$ cat config.mk
export PLATFORM = asap7
export DESIGN_NAME = md_iter_unit
export DESIGN_NICKNAME = d
export VERILOG_FILES = /design/src/rtl/md_iter_unit.sv
export SDC_FILE = /design/constraint.sdc
export NUM_CORES = 2
export LEC_CHECK = 0
export ABC_AREA = 1
export BUFFER_PORTS_ARGS = -buffer_cell BUFx2_ASAP7_75t_R
export CAP_MARGIN = 20
export CORE_MARGIN = 0.5
export CORE_UTILIZATION = 56
export CORNER = TC
export CTS_BUF_LIST = BUFx4_ASAP7_75t_R BUFx8_ASAP7_75t_R BUFx16f_ASAP7_75t_R
export DETAILED_ROUTE_END_ITERATION = 8
export PLACE_DENSITY = 0.83
export SYNTH_ARGS = -nofsm -noshare
export SYNTH_HDL_FRONTEND = slang
export SYNTH_SLANG_ARGS = --single-unit
$ cat constraint.sdc
# times in ps, capacitances in fF
create_clock -name clk -period 1870 [get_ports clk]
set_input_delay 280.5 -clock clk [delete_from_list [all_inputs] [get_ports clk]]
set_output_delay 280.5 -clock clk [all_outputs]
set_load 2 [all_outputs]
$ cat src/rtl/md_iter_unit.sv
// Multi-cycle multiply/divide unit with HI/LO registers for the Execute stage.
// Multiply uses a latency-padded full product; divide is a bit-serial restoring divider.
module md_iter_unit #(
    parameter int WIDTH      = 32,
    parameter int MUL_CYCLES = 5
) (
    input  logic             clk,
    input  logic             reset,
    input  logic             start,
    input  logic [2:0]       opt,
    input  logic [WIDTH-1:0] v1,
    input  logic [WIDTH-1:0] v2,
    input  logic             cancel,
    output logic             busy,
    output logic             done,
    output logic [WIDTH-1:0] hi,
    output logic [WIDTH-1:0] lo
);

    localparam int MAXCNT = (WIDTH > MUL_CYCLES) ? WIDTH : MUL_CYCLES;
    localparam int CW     = $clog2(MAXCNT + 1);

    localparam logic [1:0] IDLE = 2'd0;
    localparam logic [1:0] MUL  = 2'd1;
    localparam logic [1:0] DIV  = 2'd2;

    localparam logic [2:0] OP_MULT  = 3'b000;
    localparam logic [2:0] OP_MULTU = 3'b001;
    localparam logic [2:0] OP_DIV   = 3'b010;
    localparam logic [2:0] OP_DIVU  = 3'b011;
    localparam logic [2:0] OP_MTHI  = 3'b100;
    localparam logic [2:0] OP_MTLO  = 3'b101;

    localparam logic [CW-1:0] MUL_LOAD = CW'(MUL_CYCLES);
    localparam logic [CW-1:0] DIV_LOAD = CW'(WIDTH);
    localparam logic [CW-1:0] CNT_ONE  = CW'(1);

    logic [1:0]         state_q,   state_d;
    logic [CW-1:0]      cnt_q,     cnt_d;
    logic [2*WIDTH-1:0] prod_q,    prod_d;
    logic [WIDTH:0]     rem_q,     rem_d;
    logic [WIDTH-1:0]   quo_q,     quo_d;
    logic [WIDTH-1:0]   dvsr_q,    dvsr_d;
    logic [WIDTH-1:0]   dvdRaw_q,  dvdRaw_d;
    logic               negQ_q,    negQ_d;
    logic               negR_q,    negR_d;
    logic               divZero_q, divZero_d;
    logic [WIDTH-1:0]   hi_q,      hi_d;
    logic [WIDTH-1:0]   lo_q,      lo_d;
    logic               busy_q,    busy_d;
    logic               done_q,    done_d;

    logic [2*WIDTH-1:0] mulA, mulB;
    logic               signedDiv;
    logic [WIDTH-1:0]   absA, absB;
    logic [WIDTH:0]     shifted;
    logic [WIDTH+1:0]   diff;
    logic               fits;
    logic [WIDTH:0]     remNext;
    logic [WIDTH-1:0]   quoNext;
    logic [WIDTH-1:0]   quoSigned, remSigned;

    // Operand preparation and one restoring-division step; quo_q doubles as the dividend shift register.
    always_comb begin
        mulA      = (opt == OP_MULT) ? {{WIDTH{v1[WIDTH-1]}}, v1} : {{WIDTH{1'b0}}, v1};
        mulB      = (opt == OP_MULT) ? {{WIDTH{v2[WIDTH-1]}}, v2} : {{WIDTH{1'b0}}, v2};
        signedDiv = (opt == OP_DIV);
        absA      = (signedDiv && v1[WIDTH-1]) ? -v1 : v1;
        absB      = (signedDiv && v2[WIDTH-1]) ? -v2 : v2;
        shifted   = {rem_q[WIDTH-1:0], quo_q[WIDTH-1]};
        diff      = {1'b0, shifted} - {2'b00, dvsr_q};
        fits      = ~diff[WIDTH+1];
        remNext   = fits ? diff[WIDTH:0] : shifted;
        quoNext   = {quo_q[WIDTH-2:0], fits};
        quoSigned = negQ_q ? -quoNext : quoNext;
        remSigned = negR_q ? -remNext[WIDTH-1:0] : remNext[WIDTH-1:0];
    end

    always_comb begin
        state_d   = state_q;
        cnt_d     = cnt_q;
        prod_d    = prod_q;
        rem_d     = rem_q;
        quo_d     = quo_q;
        dvsr_d    = dvsr_q;
        dvdRaw_d  = dvdRaw_q;
        negQ_d    = negQ_q;
        negR_d    = negR_q;
        divZero_d = divZero_q;
        hi_d      = hi_q;
        lo_d      = lo_q;
        done_d    = 1'b0;

        case (state_q)
            IDLE: begin
                if (start && !cancel) begin
                    case (opt)
                        OP_MULT, OP_MULTU: begin
                            prod_d  = mulA * mulB;
                            cnt_d   = MUL_LOAD;
                            state_d = MUL;
                        end
                        OP_DIV, OP_DIVU: begin
                            rem_d     = '0;
                            quo_d     = absA;
                            dvsr_d    = absB;
                            dvdRaw_d  = v1;
                            negQ_d    = signedDiv && (v1[WIDTH-1] ^ v2[WIDTH-1]);
                            negR_d    = signedDiv && v1[WIDTH-1];
                            divZero_d = (v2 == '0);
                            cnt_d     = DIV_LOAD;
                            state_d   = DIV;
                        end
                        OP_MTHI: hi_d = v1;
                        OP_MTLO: lo_d = v1;
                        default: ;
                    endcase
                end
            end
            MUL: begin
                if (cancel) begin
                    cnt_d   = '0;
                    state_d = IDLE;
                end else begin
                    cnt_d = cnt_q - CNT_ONE;
                    if (cnt_q == CNT_ONE) begin
                        hi_d    = prod_q[2*WIDTH-1:WIDTH];
                        lo_d    = prod_q[WIDTH-1:0];
                        done_d  = 1'b1;
                        state_d = IDLE;
                    end
                end
            end
            DIV: begin
                if (cancel) begin
                    cnt_d   = '0;
                    state_d = IDLE;
                end else begin
                    cnt_d = cnt_q - CNT_ONE;
                    rem_d = remNext;
                    quo_d = quoNext;
                    // The most-negative / -1 case needs no special handling: the magnitude quotient is already 2^(W-1).
                    if (cnt_q == CNT_ONE) begin
                        if (divZero_q) begin
                            hi_d = dvdRaw_q;
                            lo_d = '1;
                        end else begin
                            hi_d = remSigned;
                            lo_d = quoSigned;
                        end
                        done_d  = 1'b1;
                        state_d = IDLE;
                    end
                end
            end
            default: state_d = IDLE;
        endcase

        busy_d = (state_d != IDLE);
    end

    always_ff @(posedge clk) begin
        if (reset) begin
            state_q   <= IDLE;
            cnt_q     <= '0;
            prod_q    <= '0;
            rem_q     <= '0;
            quo_q     <= '0;
            dvsr_q    <= '0;
            dvdRaw_q  <= '0;
            negQ_q    <= 1'b0;
            negR_q    <= 1'b0;
            divZero_q <= 1'b0;
            hi_q      <= '0;
            lo_q      <= '0;
            busy_q    <= 1'b0;
            done_q    <= 1'b0;
        end else begin
            state_q   <= state_d;
            cnt_q     <= cnt_d;
            prod_q    <= prod_d;
            rem_q     <= rem_d;
            quo_q     <= quo_d;
            dvsr_q    <= dvsr_d;
            dvdRaw_q  <= dvdRaw_d;
            negQ_q    <= negQ_d;
            negR_q    <= negR_d;
            divZero_q <= divZero_d;
            hi_q      <= hi_d;
            lo_q      <= lo_d;
            busy_q    <= busy_d;
            done_q    <= done_d;
        end
    end

    assign busy = busy_q;
    assign done = done_q;
    assign hi   = hi_q;
    assign lo   = lo_q;

endmodule

==> results by group <==
Run status
  – Run status: finished clean

Yosys
  – Synth Instances: just under 9,000
  – Synth area leaders: FAx1 (27%), AND2x2 (12%), INVx1 (12%)
  – Seq cells post-synth: 269
  – Mapped Nets: 10,000
  – Cell Area, Synth: between 900 and 1000 µm²
  – Seq/Total Area, Yosys: 8.41%
  – Synth cell count leaders: INVx1 (2,546), AND2x2 (1,325), FAx1 (1,237)
  – Ys flop type: DFFHQNx1
  – Warning count from the yosys run: 1
  – Most common cell in the netlist: INVx1
  – Asr flop ratio synth: 0%
  – Yosys cell types: between 40 and 50
  – Post-synth top area share: a little over a quarter
  – Syn avg cell area: 0.107 µm²
  – Cell taking the most area after synthesis: FAx1

Cells and area
  – FILL cells: approximately 8,000
  – Area grow syn2layout: 0.152%
  – N_diodes: 0
  – Final std cells w/o fill: 8,876
  – Share of cells above drive strength 1: a little under a third
  – Final core occ: a little under three fifths
  – Final Net Count: roughly 9,800

GRT
  – Vias in the first global route: about 64,000
  – GRT overflow: 0
  – Gr usage total: 15.8%
  – Largest net degree at the start of global routing: ~80
  – First-pass GRT wire length: approximately 35 mm

Die
  – Die Y: about 42 µm
  – FP Rows: 150
  – Placeable Area: about 1600 µm²
  – Chip Width: about 42 µm
  – Top Ports: between 100 and 150
  – Die area: between 1500 and 2000 µm²
  – Initial Util: between 50% and 60%

CTS
  – Skew-Pair Late Insertion Delay: just under 90 ps
  – Post-CTS sizing: 0
  – Clk slew on worst S/H paths: ~18 ps
  – Clock sinks: about 270
  – TritonCTS clock tree: done
  – Root buffer cell: BUFx8
  – CTS Buf Count: 16
  – Postcts setup bufs: 0
  – H-tree levels: 1
  – Clk buf depth: 3
  – # hold bufs at CTS: 0

Worst setup path
  – Top cell by count, worst path: FAx1
  – Worst EP arrival: around 1600 ps
  – Setup crit end kind: flop
  – Worst EP required: 1941 ps
  – Critical path launch point type: input port
  – CP max-delay cell: FAx1
  – WP buf/inv: 12
  – Setup CP Type: input port to flop
  – CP top delay family: adder cells
  – Max Fanout on Critical Path: 22
  – Worst path max stage delay: 139 ps

Timing
  – Relative slew slack: between 15 and 20%
  – Final max-slew violation count: 0
  – Fin. Hold Viols: 0
  – Final min period: between 1500 and 2000 ps
  – Slew @ Worst Pin: 271 ps
  – Setup violators final: 0
  – Final Hold Slack: 52.1 ps
  – Setup_tns: 0 ps
  – RSZ-0062 raised after global routing: no
  – Post-Route Skew: ~11 ps
  – Tcrit/Tclk final: 83.3%
  – F_max: about 0.64 GHz

Route
  – Iteration-0 DRC Markers: ~1,800
  – WL final: around 23 mm
  – Drt first pass iters: 8
  – Wirelength per Cell: 2.56 µm
  – Vias per std cell: around 7.5
  – # DRC: 0
  – Via Count: around 66,000
  – Detail Route Antenna Nets: 0

Flow run
  – Max-cap viol count: 0

Hold path
  – Worst hold path class: flop to flop

Place
  – IO buf count: between 100 and 150
  – Cells after DPL: approximately 9,000
  – Gp weighted congestion: 0.682
  – DP HPWL: ~19 mm
==> sequential cells by signal (all words and copies together), names as in the netlist, 2 cells and up <==
| name | cells |
|---|---|
| hi | 32 |
| dvdRaw_q | 32 |
| prod_q | 64 |
| quo_q | 32 |
| cnt_q | 6 |
| lo | 32 |
| state_q | 2 |
| dvsr_q | 32 |
| rem_q | 32 |
==> path summary, 6_finish.rpt <==
kind | cells after the start | end | from | slack (ps)
setup / recovery | 33 | prod_q[63] | opt[1] | 313
hold / removal | 1 | dvdRaw_q[3] | dvdRaw_q[3] | 52
setup reg to reg | 30 | hi[22] | quo_q[31] | 896
hold reg to reg | 1 | dvdRaw_q[3] | dvdRaw_q[3] | 52
==> stage by stage <==
stage          worst slack, ps  cell area, µm²
2_1_floorplan              355             933
3_3_place_gp               273             927
3_5_place_dp               252             927
4_1_cts                    340             934
5_1_grt                    268             934
6_report                   313             934
==> worst register-to-register path, delay by kind of cell (launching register included) <==
kind | cells | stage delay, ps
buffers and inverters | 4 | 130
flip-flops | 1 | 63
AND/OR/NAND/NOR | 9 | 347
adder cells (fa/ha/maj) | 2 | 64
XOR/XNOR | 1 | 42
AO/OA/AOI/OAI | 14 | 317
==> final cells by class <==
| cell class | count | area [µm²] | share of cell area (%) |
|---|---|---|---|
| inverters | 2554 | 112 | 12.0 |
| multi-input cells | 5447 | 710 | 76.1 |
| clock buffers | 22 | 6.04 | 0.646 |
| flip-flops and latches | 269 | 78.5 | 8.40 |
| repair buffers | 202 | 15.8 | 1.69 |
| clock inverters | 6 | 0.467 | 0.0500 |
| well taps | 376 | 11.0 | 1.17 |
==> logic make-up after synthesis <==
family                     share of synthesized area, %
DFF                                                8.41
xor gates and xnor gates                           14.0
buffers and inverters                              15.4
adders and majority gates                          27.9
AOI/OAI and AO/OA                                  14.0
and+or+nand+nor                                    20.3
==> per-layer routing <==
metal / track usage (%) / wire (µm)
M2: 33.8 / 5900
M3: 34.0 / 11700
M4: 5.10 / 4120
M5: 4.09 / 984
M6: 0.00356 / 25
M7: 0.0598 / 25
==> cells in the final DEF (no fill, tap or decap), types with 154 or more instances in the layout <==
| master | Yosys | final |
|---|---|---|
| XNOR2x2 | 154 | 154 |
| NOR2x1 | 314 | 314 |
| XOR2x2 | 652 | 652 |
| INVx1 | 2546 | 2540 |
| NAND2x1 | 266 | 266 |
| AO21x1 | 498 | 498 |
| AOI21x1 | 264 | 264 |
| FAx1 | 1237 | 1237 |
| AND2x2 | 1325 | 1325 |
| DFFHQNx1 | 269 | 268 |
Power is not shown: default switching activity piles up to over one toggle a cycle in this logic, so the estimate is an artifact.
